<file path="config.mk">
export PLATFORM = ihp-sg13g2
export DESIGN_NAME = spi_bus_arbiter
export DESIGN_NICKNAME = d
export VERILOG_FILES = /design/src/rtl/spi_arb_pkg.sv /design/src/rtl/spi_bus_arbiter_rr_picker.sv /design/src/rtl/spi_bus_arbiter.sv
export SDC_FILE = /design/constraint.sdc
export NUM_CORES = 1
export LEC_CHECK = 0
export BUFFER_PORTS_ARGS = -buffer_cell sg13g2_buf_4
export CAP_MARGIN = 10
export CORE_AREA = 18 18 81 84
export DETAILED_ROUTE_END_ITERATION = 10
export DIE_AREA = 0 0 99 102
export PLACE_DENSITY = 0.71
export SKIP_LAST_GASP = 1
export SYNTH_ARGS = -nofsm -noshare
export SYNTH_HDL_FRONTEND = slang
export SYNTH_SLANG_ARGS = --single-unit
</file>
<file path="constraint.sdc">
create_clock -name clk -period 0.85 [get_ports clk]
set_input_delay 0.1275 -clock clk [delete_from_list [all_inputs] [get_ports clk]]
set_output_delay 0.1275 -clock clk [all_outputs]
set_load 0.02 [all_outputs]
</file>
<file path="src/rtl/spi_arb_pkg.sv">
// Shared types and constants for the SPI bus arbiter.
//   arb_state_t   : arbiter FSM states (IDLE, GRANT, GAP)
//   REQ_*         : requester index assignments on the shared SPI pins
//   idx_width()   : bit width needed to index n items (never below 1)
package spi_arb_pkg;

  typedef enum logic [1:0] {
    IDLE  = 2'd0,
    GRANT = 2'd1,
    GAP   = 2'd2
  } arb_state_t;

  localparam int REQ_LCD   = 0;
  localparam int REQ_PSRAM = 1;
  localparam int REQ_FLASH = 2;

  function automatic int idx_width(input int n);
    return (n > 1) ? $clog2(n) : 1;
  endfunction

endpackage

</file>
<file path="src/rtl/spi_bus_arbiter_rr_picker.sv">
// Combinational round-robin search.
//   req        : per-requester request levels
//   last_owner : index of the previous owner; the search starts just above it
//   valid      : at least one request is pending
//   idx        : first requesting index after last_owner, wrapping upward
module rr_picker
  import spi_arb_pkg::*;
#(
  parameter int NUM_REQ = 3,
  parameter int IDX_W   = idx_width(NUM_REQ)
) (
  input  logic [NUM_REQ-1:0] req,
  input  logic [IDX_W-1:0]   last_owner,
  output logic               valid,
  output logic [IDX_W-1:0]   idx
);

  int cand;

  always_comb begin
    // NOTE: every signal written in a combinational block gets a default
    // before any conditional assignment, otherwise a latch is inferred.
    valid = 1'b0;
    idx   = '0;
    cand  = 0;
    // Walk from the farthest candidate to the nearest one so the nearest
    // requester above last_owner is the final (winning) assignment.
    for (int off = NUM_REQ; off >= 1; off--) begin
      cand = (int'(last_owner) + off) % NUM_REQ;
      if (req[cand]) begin
        valid = 1'b1;
        idx   = IDX_W'(cand);
      end
    end
  end

endmodule

</file>
<file path="src/rtl/spi_bus_arbiter.sv">
// Round-robin arbiter sharing one SPI pin set between NUM_REQ masters.
//   req / gnt                : per-master level request, one-hot-or-zero grant
//   m_spi_clk/mosi/ncs       : per-master SPI outputs, forwarded when granted
//   m_spi_miso               : pad MISO broadcast to every master (combinational)
//   spi_clk/spi_mosi/spi_miso: shared pads
//   cs_n                     : pad chip-selects, index-matched to requesters
//   busy                     : FSM is not idle
//   owner                    : current or most recent owner index
// Pads are registered so they change only on clk edges; a GAP of
// GAP_CYCLES with all CS high separates consecutive owners. With
// MAX_HOLD != 0 an owner is preempted between transactions once it has
// held the bus MAX_HOLD cycles while another master waits.
module spi_bus_arbiter
  import spi_arb_pkg::*;
#(
  parameter int NUM_REQ    = 3,
  parameter int GAP_CYCLES = 4,
  parameter int MAX_HOLD   = 0,
  parameter int IDX_W      = idx_width(NUM_REQ)
) (
  input  logic               clk,
  input  logic               rst_n,
  input  logic [NUM_REQ-1:0] req,
  output logic [NUM_REQ-1:0] gnt,
  input  logic [NUM_REQ-1:0] m_spi_clk,
  input  logic [NUM_REQ-1:0] m_spi_mosi,
  input  logic [NUM_REQ-1:0] m_spi_ncs,
  output logic               m_spi_miso,
  output logic               spi_clk,
  output logic               spi_mosi,
  input  logic               spi_miso,
  output logic [NUM_REQ-1:0] cs_n,
  output logic               busy,
  output logic [IDX_W-1:0]   owner
);

  localparam int HOLD_W = idx_width(MAX_HOLD + 1);
  localparam int GAP_W  = idx_width(GAP_CYCLES);

  arb_state_t          state_q, state_d;
  logic [IDX_W-1:0]    owner_q, owner_d;
  logic [IDX_W-1:0]    last_owner_q, last_owner_d;
  logic [NUM_REQ-1:0]  gnt_q, gnt_d;
  logic [HOLD_W-1:0]   hold_cnt_q, hold_cnt_d;
  logic [GAP_W-1:0]    gap_cnt_q, gap_cnt_d;
  logic                spi_clk_q, spi_clk_d;
  logic                spi_mosi_q, spi_mosi_d;
  logic [NUM_REQ-1:0]  cs_n_q, cs_n_d;
  logic                busy_q, busy_d;

  logic                pick_valid;
  logic [IDX_W-1:0]    pick_idx;
  logic                others_req;
  logic                preempt;

  rr_picker #(
    .NUM_REQ (NUM_REQ),
    .IDX_W   (IDX_W)
  ) u_picker (
    .req        (req),
    .last_owner (last_owner_q),
    .valid      (pick_valid),
    .idx        (pick_idx)
  );

  // gnt_q is one-hot on the owner while in GRANT, so masking it out
  // leaves only the waiting masters.
  assign others_req = |(req & ~gnt_q);

  // Preempt only between transactions: the owner's CS intent must be high.
  assign preempt = (MAX_HOLD != 0) && (hold_cnt_q >= HOLD_W'(MAX_HOLD)) &&
                   others_req && m_spi_ncs[owner_q];

  always_comb begin
    state_d      = state_q;
    owner_d      = owner_q;
    last_owner_d = last_owner_q;
    gnt_d        = gnt_q;
    hold_cnt_d   = hold_cnt_q;
    gap_cnt_d    = gap_cnt_q;
    spi_clk_d    = 1'b0;
    spi_mosi_d   = 1'b0;
    cs_n_d       = '1;

    unique case (state_q)
      IDLE: begin
        hold_cnt_d = '0;
        gnt_d      = '0;
        if (pick_valid) begin
          owner_d         = pick_idx;
          gnt_d[pick_idx] = 1'b1;
          state_d         = GRANT;
        end
      end

      GRANT: begin
        spi_clk_d       = m_spi_clk[owner_q];
        spi_mosi_d      = m_spi_mosi[owner_q];
        cs_n_d[owner_q] = m_spi_ncs[owner_q];
        if (hold_cnt_q != '1) hold_cnt_d = hold_cnt_q + 1'b1;
        // A release with CS still low is a protocol violation; the pads
        // are forced idle from the next registered update in GAP anyway.
        if (!req[owner_q] || preempt) begin
          gnt_d     = '0;
          gap_cnt_d = '0;
          state_d   = GAP;
        end
      end

      GAP: begin
        if (gap_cnt_q == GAP_W'(GAP_CYCLES - 1)) begin
          last_owner_d = owner_q;
          state_d      = IDLE;
        end else begin
          gap_cnt_d = gap_cnt_q + 1'b1;
        end
      end

      default: begin
        gnt_d   = '0;
        state_d = IDLE;
      end
    endcase

    busy_d = (state_d != IDLE);
  end

  // NOTE: sequential state uses non-blocking assignments so every register
  // samples the pre-edge values, independent of statement order.
  always_ff @(posedge clk or negedge rst_n) begin
    if (!rst_n) begin
      state_q      <= IDLE;
      owner_q      <= '0;
      last_owner_q <= IDX_W'(NUM_REQ - 1);
      gnt_q        <= '0;
      hold_cnt_q   <= '0;
      gap_cnt_q    <= '0;
      spi_clk_q    <= 1'b0;
      spi_mosi_q   <= 1'b0;
      cs_n_q       <= '1;
      busy_q       <= 1'b0;
    end else begin
      state_q      <= state_d;
      owner_q      <= owner_d;
      last_owner_q <= last_owner_d;
      gnt_q        <= gnt_d;
      hold_cnt_q   <= hold_cnt_d;
      gap_cnt_q    <= gap_cnt_d;
      spi_clk_q    <= spi_clk_d;
      spi_mosi_q   <= spi_mosi_d;
      cs_n_q       <= cs_n_d;
      busy_q       <= busy_d;
    end
  end

  assign gnt        = gnt_q;
  assign owner      = owner_q;
  assign busy       = busy_q;
  assign spi_clk    = spi_clk_q;
  assign spi_mosi   = spi_mosi_q;
  assign cs_n       = cs_n_q;
  assign m_spi_miso = spi_miso;

endmodule

</file>
* Word-level counts from Yosys, hierarchy flattened
Cells that the tools add are included.
Cells by class: add/subtract/negate cells 4, $mul 0, divide/modulo/power cells 3, $lt $le $gt $ge 7, equal/unequal tests 5, shifts and indexed selects 0, mux-type cells 40, bitwise logic cells 3, reduce and logical (&&, ||, !) cells 9
Operators with widths (count):
- $lt A32 B4 Y1 const B | 3
- $mod A32 B3 Y32 const B | 3
- $mux W1 | 17
- $mux W2 | 8
- $bmux W1 S2 | 7
- $mux W3 | 3
- $pmux W3 S3 | 1
- $add A2 B2 Y3 const B | 2
- $lt A2 B3 Y1 const B | 2
- $pmux W2 S3 | 1
- $reduce_and A2 Y1 | 3
- $demux W1 S2 | 2
- $eq A2 B2 Y1 const B | 2
- $ge A2 B1 Y1 const B | 2
- $ne A2 B2 Y1 const B | 2
- $pmux W2 S2 | 1
- $reduce_bool A2 Y1 | 2
- $add A2 B1 Y3 const B | 1
- $not A3 Y3 | 1
- $or A3 B3 Y3 | 1
- $reduce_and A3 Y1 | 1
- $add A2 B1 Y2 const B | 1
- $eq A2 B1 Y1 const B | 1
- $logic_and A1 B1 Y1 | 2
- other kinds (2) | 2
Word-level totals: bits in registers 17, bits in latches 0, bits in writable memories 0, memory bits (read-only) 0, input port bits 15, output and inout bits 12, logic and storage cells 80, memories 0

* Logic depth before layout (Yosys ltp)
Gate-level depths: netlist of the first run.
word-level depth 14, mapped depth 5

* Cells and area by module
A second synthesis of the first run with hierarchy kept.
Second synthesis, totals: cell total of the unflattened synthesis 86, area total of the unflattened synthesis 1527.6 µm²
By module, submodules not included:
- spi_bus_arbiter | times used 1, cells each 77, area an instance 1442.3 µm², sequential area each 832.8 µm²
- rr_picker | times used 1, cells each 9, area an instance 85.3 µm², sequential area each 0.0 µm²

* Worst setup path before layout of the first run
OpenSTA, ideal clock, no wires.
path type reg-to-reg, start register owner_q[0], in the netlist owner[0], end register gnt_q[1], in the netlist gnt[1], data arrival time 0.784 ns, path slack -0.053 ns, cell stages (with the launch flop) 5, cell sequence dfrbpq_1 -> mux2_1 -> nand2b_2 -> a21o_1 -> a21o_1
On the way: longest elaborated chain between the ends 4
Ends and longest elaborated chain:
- from (decl) | RTL line spi_bus_arbiter.sv:41 | logic [IDX_W-1:0] owner_q, owner_d;
- from (signal assigned) | RTL line spi_bus_arbiter.sv:144 | owner_q <= owner_d;
- $bmux W1 S2 | RTL line spi_bus_arbiter.sv:103 | if (!req[owner_q] || preempt) begin
- $mux W1 (not written as such) | RTL line spi_bus_arbiter.sv:103
- $ne A2 B2 Y1 (no line)
- $reduce_and A2 Y1 (no line)
- to (signal assigned) | RTL line spi_bus_arbiter.sv:146 | gnt_q <= gnt_d;
- to (decl) | RTL line spi_bus_arbiter.sv:43 | logic [NUM_REQ-1:0] gnt_q, gnt_d;
No other way between the ends. The select of a mux whose other input is x is not followed. A chain may end at the register's enable or synchronous reset.

* Worst setup path after layout of the first run
Ends and elaborated chain as after synthesis.

==> flow_metrics.py, run 1 <==
metrics = {
    "worst_setup_path": {
        "critPathCapture": "gnt[1]",
        "cp_common_cell": "a21o_1",
        "crit_cells": 4,
        "path_cells": "mux2_1 -> nand2b_2 -> a21o_1 -> a21o_1",
        "crit_buf_inv": 0,
        "r2r_slack_ns": 0.005,
        "worstPathRequired_ns": 0.92,
        "worstSetupStartpointType": "register",
        "crit_path_start": "owner[0]",
        "worstRegToRegCells": 4,
        "crit_path_end_kind": "register",
        "rr_endpoint": "gnt[1]",
        "slowest_delay_ns": 0.21,
        "critPathKind": "reg2reg",
        "crit_slowest_cell": "dfrbpq_2",
        "r2r_start": "owner[0]",
        "worstPathArrival_ns": 0.92,
        "path_max_fanout": 4,
        "cpLargestDelayFamily": "compound AO/OA/AOI/OAI gates",
    },
    "final_layout": {
        "filler_cell_count": 232,
        "area_growth_pct": 34.0,
        "multi_input_area_um2": 599,
        "drive_gt1_frac": 0.326,
        "stdcell_area_um2": 2020,
        "final_util": 0.503,
        "layout.nets": 143,
        "area.sequential_um2": 840,
        "diodes": 0,
    },
    "placed_design": {
        "dpl_worst_slack_ns": 0.00125,
        "io_buffers": 24,
        "placed_cell_area_um2": 1890,
        "place.gp.congestion": 0.497,
        "dp_hpwl_mm": 2.42,
    },
    "yosys": {
        "synthCells": 83,
        "synth.top_cell.area_share": 0.553,
        "post_synth.cell_area_avg_um2": 18.1,
        "ys.flop_type": "dfrbpq_1",
        "synthTopCellsByCount": "dfrbpq_1 (17), inv_1 (8), nand2_1 (8)",
        "synth.most_common_cell": "dfrbpq_1",
        "synth.net_count": 98,
        "yosys-top-cells-area": "dfrbpq_1 (55%), a21o_1 (5.1%), mux2_1 (4.8%)",
        "synth_area_um2": 1510,
        "ys_ff_latch": 17,
        "synth_top_area_cell": "dfrbpq_1",
        "synth.yosys.seq_area_share": 0.553,
        "yosys_warnings": 1,
        "synthDistinctLibCells": 24,
    },
    "job": {
        "cap_violations": 0,
    },
    "grt": {
        "metal3_usage": 0.0732,
        "grt_pass1_wl_mm": 4.79,
        "grt_use_total": 0.0460,
        "grt_pass1_vias": 755,
        "grt_max_degree": 9,
        "busiest_layer": "Metal2",
        "grt_use_metal2": 0.115,
        "grt_overflow": 0,
        "grtUsagemetal4": 0,
        "antenna_found_initial": 0,
    },
    "timing": {
        "tns_ns": 0,
        "worst_pin_slew_ns": 0.187,
        "hold_viol": 0,
        "final-max-slew-violation-count": 0,
        "fin_ws_ns": 0.00483,
        "setup_viol": 0,
        "fin_crit_ns": 0.845,
        "fin_crit_sh": 0.994,
        "clock-skew-final_ns": 0.00667,
        "max_slew_margin": 0.925,
        "rsz0062_at_grt": "true",
        "fmax_mhz": 1180,
        "drv_fanout": 0,
    },
    "drt": {
        "remaining_drc_errors": 0,
        "vias": 740,
        "wl_per_cell_um": 23.5,
        "wirelength_mm": 3.03,
        "viasPerCell": 5.74,
        "final_antenna_net_count": 0,
        "drt_pass1_iterations": 4,
        "initialDrtViolationCount": 31,
    },
    "die": {
        "die_x_um": 99,
        "dieArea_um2": 10100,
        "num_rows": 17,
        "ios": 27,
        "n_tap_cell": 0,
        "initial_core_util": 0.376,
        "fp.coreArea_um2": 4010,
        "die_y_um": 102,
    },
    "cts": {
        "htree_num_levels": 2,
        "cts.path.max_buffers": 2,
        "cts_buffers": 5,
        "root_buffer": "buf_2",
        "clock-sinks": 17,
        "cts_tree": "built",
        "insertion_delay_ns": 0.19,
        "clk_pin_slew_worst_paths_ns": 0.06,
        "cts_hold_buf": 0,
    },
    "pwr": {
        "p_switching_mw": 0.890,
        "p_leak_nw": 138,
        "p_int_mw": 2.21,
        "irDropWorstVdd_mv": 12.8,
        "pwr-share-clk": 0.098,
        "p_per_area_nw_per_um2": 1530,
        "swShare": 0.287,
        "power_frac_seq": 0.544,
        "power_frac_comb": 0.358,
    },
    "run_status": {
        "status": "completed",
    },
    "min_path": {
        "hold_class": "in2reg",
    },
}
worst min path at each step:
stage                             from    endpoint  depth (start not counted)
after CTS                 m_spi_ncs[0]     cs_n[0]                          2
after global routing      m_spi_ncs[0]     cs_n[0]                          2
after detailed placement      spi_miso  m_spi_miso                          0
after floorplan           m_spi_ncs[0]     cs_n[0]                          1
after global placement        spi_miso  m_spi_miso                          0
final                     m_spi_ncs[0]     cs_n[0]                          2
layout make-up:
cell class	instances	share of cell area
clock buffer	5	0.0225
clock inverter	3	0.00809
inverter	9	0.0252
multi-input combinational	55	0.297
sequential	17	0.416
timing repair buffer	40	0.231
cells in the final DEF, fill, tap and decap left out, types with 3 or more instances in the layout:
cell	n
mux2_1	4
nand2b_1	3
buf_2	6
inv_1	11
dfrbpq_2	4
dfrbpq_1	13
nor2_1	4
nor4_1	4
buf_4	24
nand2_1	8
a21o_1	6
o21ai_1	3
buf_1	15
a221oi_1	3
metrics by stage:
step | power, mW | hold slack (ns) | cells
after global routing | 3.30 | 0.0382 | 129
after CTS | 3.06 | 0.0561 | 125
final | 3.10 | 0.0662 | 129
after global placement | 2.69 | 0.255 | 114
after detailed placement | 2.72 | 0.255 | 114
after floorplan | 2.30 | 0.188 | 83
per-layer routing:
layer / share of wire / wire length [um]
Metal2: 0.54 / 1620
Metal3: 0.45 / 1360
Metal4: 0.016 / 48
Metal5: 0.00033 / 1
kinds of logic (layout without fill, tap and decap cells):
| kind of cell | count (synthesis) | in the layout | synth area share |
|---|---|---|---|
| simple gates | 33 | 33 | 0.201 |
| mux | 4 | 4 | 0.0482 |
| flops | 17 | 17 | 0.553 |
| compound gates | 18 | 18 | 0.143 |
| buf+inv | 11 | 57 | 0.0542 |
sequential cells by signal, summed over array words and instances (netlist names):
signal,count
last_owner_q,2
busy,1
state_q,2
spi_mosi,1
owner,2
cs_n,3
gnt,3
gap_cnt_q,2
spi_clk,1
power groups by stage:
| stage | clock network [mW] | logic [mW] | registers, mW |
|---|---|---|---|
| after floorplan | 0 | 0.569 | 1.73 |
| after global placement | 0 | 1.02 | 1.68 |
| after detailed placement | 0 | 1.03 | 1.69 |
| after CTS | 0.318 | 1.06 | 1.68 |
| after global routing | 0.359 | 1.24 | 1.70 |
| final | 0.304 | 1.11 | 1.68 |
what timing repair did:
action,CTS,global route
setup buffers,3,4
gates resized for setup,2,3
pin swaps,0,2
setup endpoints to repair,4,9
gates cloned,0,0
Note: power is estimated with default switching activity, not from simulation.
==> run 2: changes to the inputs <==
--- a/config.mk
+++ b/config.mk
@@ -5,12 +5,15 @@
 export SDC_FILE = /design/constraint.sdc
 export NUM_CORES = 1
 export LEC_CHECK = 0
+export ABC_AREA = 1
+export ABC_CLOCK_PERIOD_IN_PS = 850
 export BUFFER_PORTS_ARGS = -buffer_cell sg13g2_buf_4
 export CAP_MARGIN = 10
-export CORE_AREA = 18 18 81 84
+export CELL_PAD_IN_SITES_DETAIL_PLACEMENT = 1
+export CELL_PAD_IN_SITES_GLOBAL_PLACEMENT = 1
+export CORE_UTILIZATION = 36
 export DETAILED_ROUTE_END_ITERATION = 10
-export DIE_AREA = 0 0 99 102
-export PLACE_DENSITY = 0.71
+export PLACE_DENSITY = 0.82
 export SKIP_LAST_GASP = 1
 export SYNTH_ARGS = -nofsm -noshare
 export SYNTH_HDL_FRONTEND = slang
==> run 2 against run 1 <==
  * The run now ends with setup timing unresolved
  * Synthesized area is 5.4% higher
  * Maximum frequency is 1.7% lower
  * Utilization is 1.4 points higher
  * First-iteration DRC count is 6.5% lower
  * Synthesized cell count is 24% higher
  * Hold slack better by 0.0061 ns
  * Sequential share of layout area is 3.0 points lower
  * Critical endpoint unchanged
  * Largest cell class unchanged
  * Highest routed layer is now Metal4
==> flow_metrics.py, run 2 <==
metrics = {
    "yosys": {
        "synth.top_cell.area_share": 0.525,
        "synthTopCellsByCount": "nand2_1 (23), dfrbpq_1 (17), inv_1 (12)",
        "ys.flop_type": "dfrbpq_1",
        "synth_simple_gate_area_share": 0.313,
        "synth.area.mux_share": 0,
        "synth_top_area_cell": "dfrbpq_1",
        "yosys-top-cells-area": "dfrbpq_1 (52%), nand2_1 (11%), nand3_1 (4.6%)",
        "synth.most_common_cell": "nand2_1",
        "synth_area_um2": 1590,
        "synthDistinctLibCells": 21,
        "synth.yosys.seq_area_share": 0.525,
        "synth.net_count": 118,
        "synth_comb_area_leader": "simple AND/OR/NAND/NOR gates",
        "yosys_warnings": 1,
        "synth-compound-area-share": 0.0891,
        "post_synth.cell_area_avg_um2": 15.4,
        "synthCells": 103,
        "synth_xor_area_frac": 0.00914,
        "ys_ff_latch": 17,
    },
    "timing": {
        "tns_ns": -0.0148,
        "rsz0062_at_grt": "true",
        "drv_fanout": 0,
        "clock-skew-final_ns": 0.0100,
        "fin_ws_ns": -0.0100,
        "fmax_mhz": 1160,
        "setup_viol": 2,
        "max_slew_margin": 0.944,
        "whs_ns": 0.0723,
        "fin_crit_sh": 1.01,
        "fin_crit_ns": 0.860,
        "worst_pin_slew_ns": 0.141,
        "hold_viol": 0,
        "final-max-slew-violation-count": 0,
    },
    "drt": {
        "wl_metal3_mm": 1.53,
        "viasPerCell": 5.52,
        "wl_per_cell_um": 24.4,
        "vias": 839,
        "final_antenna_net_count": 0,
        "wirelength_mm": 3.70,
        "remaining_drc_errors": 0,
        "drt_pass1_iterations": 4,
        "wl_metal4_um": 53,
        "wl_metal2_mm": 2.12,
        "initialDrtViolationCount": 29,
    },
    "final_layout": {
        "filler_cell_count": 308,
        "drive_gt1_frac": 0.414,
        "diodes": 0,
        "layout_common_cells": "buf_4 (25), nand2_1 (20), inv_1 (15)",
        "final_common_cell": "buf_4",
        "area_growth_pct": 37.7,
        "finalNonFillerCells": 152,
        "layout.nets": 166,
    },
    "die": {
        "n_tap_cell": 0,
        "die_x_um": 101,
        "fp.coreArea_um2": 4230,
        "num_rows": 17,
        "die_y_um": 101,
        "ios": 27,
        "initial_core_util": 0.376,
        "dieArea_um2": 10300,
    },
    "run_status": {
        "status": "complete, but fails checks",
        "violations": "setup timing",
    },
    "grt": {
        "grt_use_total": 0.0510,
        "grt_max_degree": 9,
        "grt_pass1_wl_mm": 5.67,
        "grt_overflow": 0,
        "antenna_found_initial": 0,
        "grt_pass1_vias": 863,
    },
    "worst_setup_path": {
        "path_max_fanout": 6,
        "worstSetupStartpointType": "register",
        "crit_path_end_kind": "register",
        "critPathKind": "reg2reg",
        "worstPathArrival_ns": 0.94,
        "worstPathRequired_ns": 0.93,
    },
    "cts": {
        "cts_buffers": 5,
        "clock-sinks": 17,
        "cts.path.max_buffers": 2,
        "insertion_delay_ns": 0.19,
        "root_buffer": "buf_2",
        "htree_num_levels": 2,
        "cts_tree": "built",
        "clk_pin_slew_worst_paths_ns": 0.06,
    },
    "pwr": {
        "p_per_area_nw_per_um2": 1600,
        "power_frac_seq": 0.504,
        "pwr-share-clk": 0.090,
        "p_leak_nw": 125,
        "p_int_mw": 2.34,
        "power_frac_comb": 0.405,
        "swShare": 0.330,
        "irDropWorstVdd_mv": 13.6,
        "p_switching_mw": 1.15,
    },
    "placed_design": {
        "dp_hpwl_mm": 2.73,
        "place_inst": 133,
        "place.gp.congestion": 0.510,
        "io_buffers": 24,
    },
    "min_path": {
        "hold_class": "in2reg",
    },
    "job": {
        "cap_violations": 0,
    },
}
run 2: worst max-delay path: stages (launching register included):
cell and delay, ns:
dfrbpq_2 0.24, xnor2_1 0.15, nor2b_2 0.07, nor2b_1 0.06, nand3_1 0.08, nand2_1 0.06, nand2_2 0.05, nand2_1 0.03
run 2: area by class of cell:
class                           count  area [um2]  share of cell area
Multi-Input combinational cell     71         691               0.316
Sequential cell                    17         844               0.386
Inverter                           14        94.3              0.0432
Clock inverter                      3        16.3             0.00747
Clock buffer                        5        45.4              0.0207
Timing Repair Buffer               42         495               0.227
run 2: path summary, 6_finish.rpt:
path	depth (start not counted)	start	slack (ns)	endpoint
min in group asynchronous	1	rst_n	0.11	gap_cnt_q[0]
setup / recovery	7	last_owner_q[1]	-0.01	gnt[1]
setup reg to reg	7	last_owner_q[1]	-0.01	gnt[1]
max in group asynchronous	2	rst_n	0.53	gnt[2]
hold / removal	2	m_spi_ncs[2]	0.07	cs_n[2]
hold reg to reg	2	gnt[1]	0.31	gnt[1]
run 2: per-layer routing:
layer | GRT usage | part of all wire
Metal3 | 0.0743 | 0.41
Metal2 | 0.137 | 0.57
Metal4 | 0.00141 | 0.014
Metal5 | 0 | 0
run 2: logic make-up (layout without fill, tap and decap cells):
kind of cell	Yosys count	count (layout)
AND/OR/NAND/NOR	57	57
flip-flops	17	17
buffers and inverters	15	64
AO/OA/AOI/OAI	13	13
XOR/XNOR	1	1
run 2: stage by stage:
stage | setup WS (ns) | util | cell area, um2 | power, mW
2_1_floorplan | 0.0555 | - | 1590 | 2.45
3_3_place_gp | -0.00710 | 0.470 | 1990 | 2.92
3_5_place_dp | -0.0545 | 0.470 | 1990 | 2.97
4_1_cts | 0.00191 | 0.495 | 2090 | 3.35
5_1_grt | -0.0787 | 0.517 | 2190 | 3.70
6_report | -0.0100 | 0.517 | 2190 | 3.49
run 2: what timing repair did:
item | 4_1_cts | 5_1_grt
pin swaps | 2 | 4
setup endpoints to repair | 5 | 14
hold buffers | 0 | 0
gates resized for setup | 4 | 10
setup buffers | 3 | 8
endpoints found under the hold margin | 0 | 0
run 2: power by group through the flow:
| stage | clock network (mW) | logic [mW] | registers (mW) |
|---|---|---|---|
| global route | 0.367 | 1.55 | 1.79 |
| detailed placement | 0 | 1.23 | 1.74 |
| CTS | 0.329 | 1.29 | 1.73 |
| global placement | 0 | 1.19 | 1.73 |
| finish | 0.315 | 1.41 | 1.76 |
| floorplan | 0 | 0.664 | 1.79 |
==> run 3: changes to the inputs <==
--- a/config.mk
+++ b/config.mk
@@ -5,7 +5,6 @@
 export SDC_FILE = /design/constraint.sdc
 export NUM_CORES = 1
 export LEC_CHECK = 0
-export ABC_AREA = 1
 export ABC_CLOCK_PERIOD_IN_PS = 850
 export BUFFER_PORTS_ARGS = -buffer_cell sg13g2_buf_4
 export CAP_MARGIN = 10
@@ -13,7 +12,7 @@
 export CELL_PAD_IN_SITES_GLOBAL_PLACEMENT = 1
 export CORE_UTILIZATION = 36
 export DETAILED_ROUTE_END_ITERATION = 10
-export PLACE_DENSITY = 0.82
+export PLACE_DENSITY = 0.81
 export SKIP_LAST_GASP = 1
 export SYNTH_ARGS = -nofsm -noshare
 export SYNTH_HDL_FRONTEND = slang
==> run 3 against run 2 <==
  * The flow still finishes with violations (setup timing)
  * Clock skew down 0.0010 ns
  * Non-clock buffer count down 4
  * First-iteration DRC count up 86%
  * Die area down 3.4%
  * Final cell count down 16%
  * Count of clock-buffer cells in the layout unchanged
  * Utilization up 0.27 points
  * Critical path depth down 2
  * Sequential share of layout area up 2.8 points
  * Final area down 7.5%
  * Sequential cell count unchanged
  * Clock power down 3%
  * Critical path type unchanged
==> flow_metrics.py, run 3 (synthesis gave the netlist of run 1 again) <==
metrics = {
    "die": {
        "ios": 27,
        "n_tap_cell": 0,
        "die_x_um": 99.7,
        "num_rows": 16,
        "fp.coreArea_um2": 3890,
        "initial_core_util": 0.387,
        "die_y_um": 99.7,
        "dieArea_um2": 9940,
    },
    "worst_setup_path": {
        "cpLargestDelayFamily": "compound AO/OA/AOI/OAI gates",
        "path_cells": "buf_1 -> nor2_2 -> nand2_1 -> a221oi_1 -> a21o_1",
        "worstPathArrival_ns": 0.94,
        "path_max_fanout": 4,
        "crit_slowest_cell": "dfrbpq_2",
        "crit_path_end_kind": "register",
        "crit_buf_inv": 1,
        "worstPathRequired_ns": 0.92,
        "slowest_delay_ns": 0.20,
        "critPathKind": "reg2reg",
        "worstSetupStartpointType": "register",
    },
    "pwr": {
        "p_leak_nw": 116,
        "total_power_mw": 3.14,
        "p_per_area_nw_per_um2": 1550,
        "irDropWorstVdd_mv": 8.55,
    },
    "run_status": {
        "status": "complete, but fails checks",
        "violations": "setup timing",
    },
    "drt": {
        "initialDrtViolationCount": 54,
        "wirelength_mm": 3.42,
        "wl_metal3_mm": 1.35,
        "vias": 720,
        "viasPerCell": 5.67,
        "wl_per_cell_um": 26.9,
        "remaining_drc_errors": 0,
        "wl_metal2_mm": 2.05,
        "final_antenna_net_count": 0,
        "wl_metal4_um": 23,
        "drt_pass1_iterations": 4,
    },
    "timing": {
        "fin_crit_sh": 1.02,
        "fin_crit_ns": 0.866,
        "hold_viol": 0,
        "setup_viol": 4,
        "rsz0062_at_grt": "true",
        "worst_pin_slew_ns": 0.228,
        "clock-skew-final_ns": 0.00900,
        "drv_fanout": 0,
        "max_slew_margin": 0.909,
        "fin_ws_ns": -0.0162,
        "final-max-slew-violation-count": 0,
        "fmax_mhz": 1150,
    },
    "final_layout": {
        "final_common_cell": "buf_4",
        "layout.nets": 141,
        "diodes": 0,
        "drive_gt1_frac": 0.354,
        "area_growth_pct": 34.3,
        "finalNonFillerCells": 127,
        "layout_common_cells": "buf_4 (24), dfrbpq_1 (14), inv_1 (11)",
    },
    "cts": {
        "cts.path.max_buffers": 2,
        "insertion_delay_ns": 0.19,
        "htree_num_levels": 2,
        "clock-sinks": 17,
        "cts_hold_buf": 0,
        "root_buffer": "buf_2",
        "cts_tree": "built",
        "clk_pin_slew_worst_paths_ns": 0.06,
        "cts_buffers": 5,
    },
    "placed_design": {
        "place_inst": 116,
        "io_buffers": 24,
        "place.gp.congestion": 0.495,
        "dp_hpwl_mm": 2.66,
    },
    "grt": {
        "grt_overflow": 0,
        "grt_use_total": 0.0481,
        "grt_max_degree": 9,
        "antenna_found_initial": 0,
        "grt_pass1_wl_mm": 5.03,
        "grt_pass1_vias": 783,
    },
    "min_path": {
        "hold_class": "in2reg",
    },
    "job": {
        "cap_violations": 0,
    },
}
==> run 3: cell count changes in the layout (fill, tap and decap cells not counted), moves of 4 or more <==
cell / change
nor2_2: -5
nor4_1: +4
inv_1: -4
nand2_2: -7
nand3_1: -6
mux2_1: +4
nand2_1: -12
==> run 3: path summary, 6_finish.rpt <==
kind | from | endpoint | cells after the start | slack (ns)
max | state_q[1] | gnt[1] | 5 | -0.02
min | m_spi_ncs[2] | cs_n[2] | 2 | 0.07
max reg2reg | state_q[1] | gnt[1] | 5 | -0.02
min reg2reg | gap_cnt_q[1] | gap_cnt_q[0] | 2 | 0.32
max in group asynchronous | rst_n | gap_cnt_q[0] | 2 | 0.53
min in group asynchronous | rst_n | gnt[2] | 1 | 0.12
==> run 3: stage by stage <==
stage               utilization  hold WS [ns]  TNS [ns]  area (um2)  setup WS, ns
finish                    0.520        0.0745   -0.0377        2020       -0.0162
floorplan                     -         0.188         0        1510       0.00795
CTS                       0.510        0.0682   -0.0282        1980       -0.0282
global placement          0.491         0.257         0        1910       0.00371
global route              0.520        0.0517    -0.334        2020       -0.0713
detailed placement        0.491         0.257   -0.0461        1910       -0.0356
==> run 3: final cells by class <==
class / instances / area, um2
fillers: 272 / 1870
repair buffers: 38 / 474
clock inverters: 3 / 16.3
inverters: 9 / 50.8
flip-flops and latches: 17 / 838
clock buffers: 5 / 45.4
multi-input cells: 55 / 599
==> run 3: repair_timing <==
action / CTS / global route
hold endpoints to repair: 0 / 0
setup buffers: 1 / 3
gates resized for setup: 2 / 6
pin swaps: 0 / 2
setup endpoints to repair: 5 / 10
==> run 3: report_power, final <==
group / total (mW) / switching (mW) / internal (mW)
Sequential: 1.67 / 0.153 / 1.51
Clock: 0.304 / 0.176 / 0.127
Combinational: 1.17 / 0.573 / 0.594
==> run 3: worst reg2reg max path: stages, from the launching register on <==
cell      delay, ns
dfrbpq_2       0.20
buf_1          0.09
nor2_2         0.09
nand2_1        0.07
a221oi_1       0.16
a21o_1         0.12
==> run 3: routing by layer <==
layer,GRT usage,share of wire
Metal5,0,0
Metal2,0.124,0.60
Metal3,0.0746,0.39
Metal4,0,0.0067
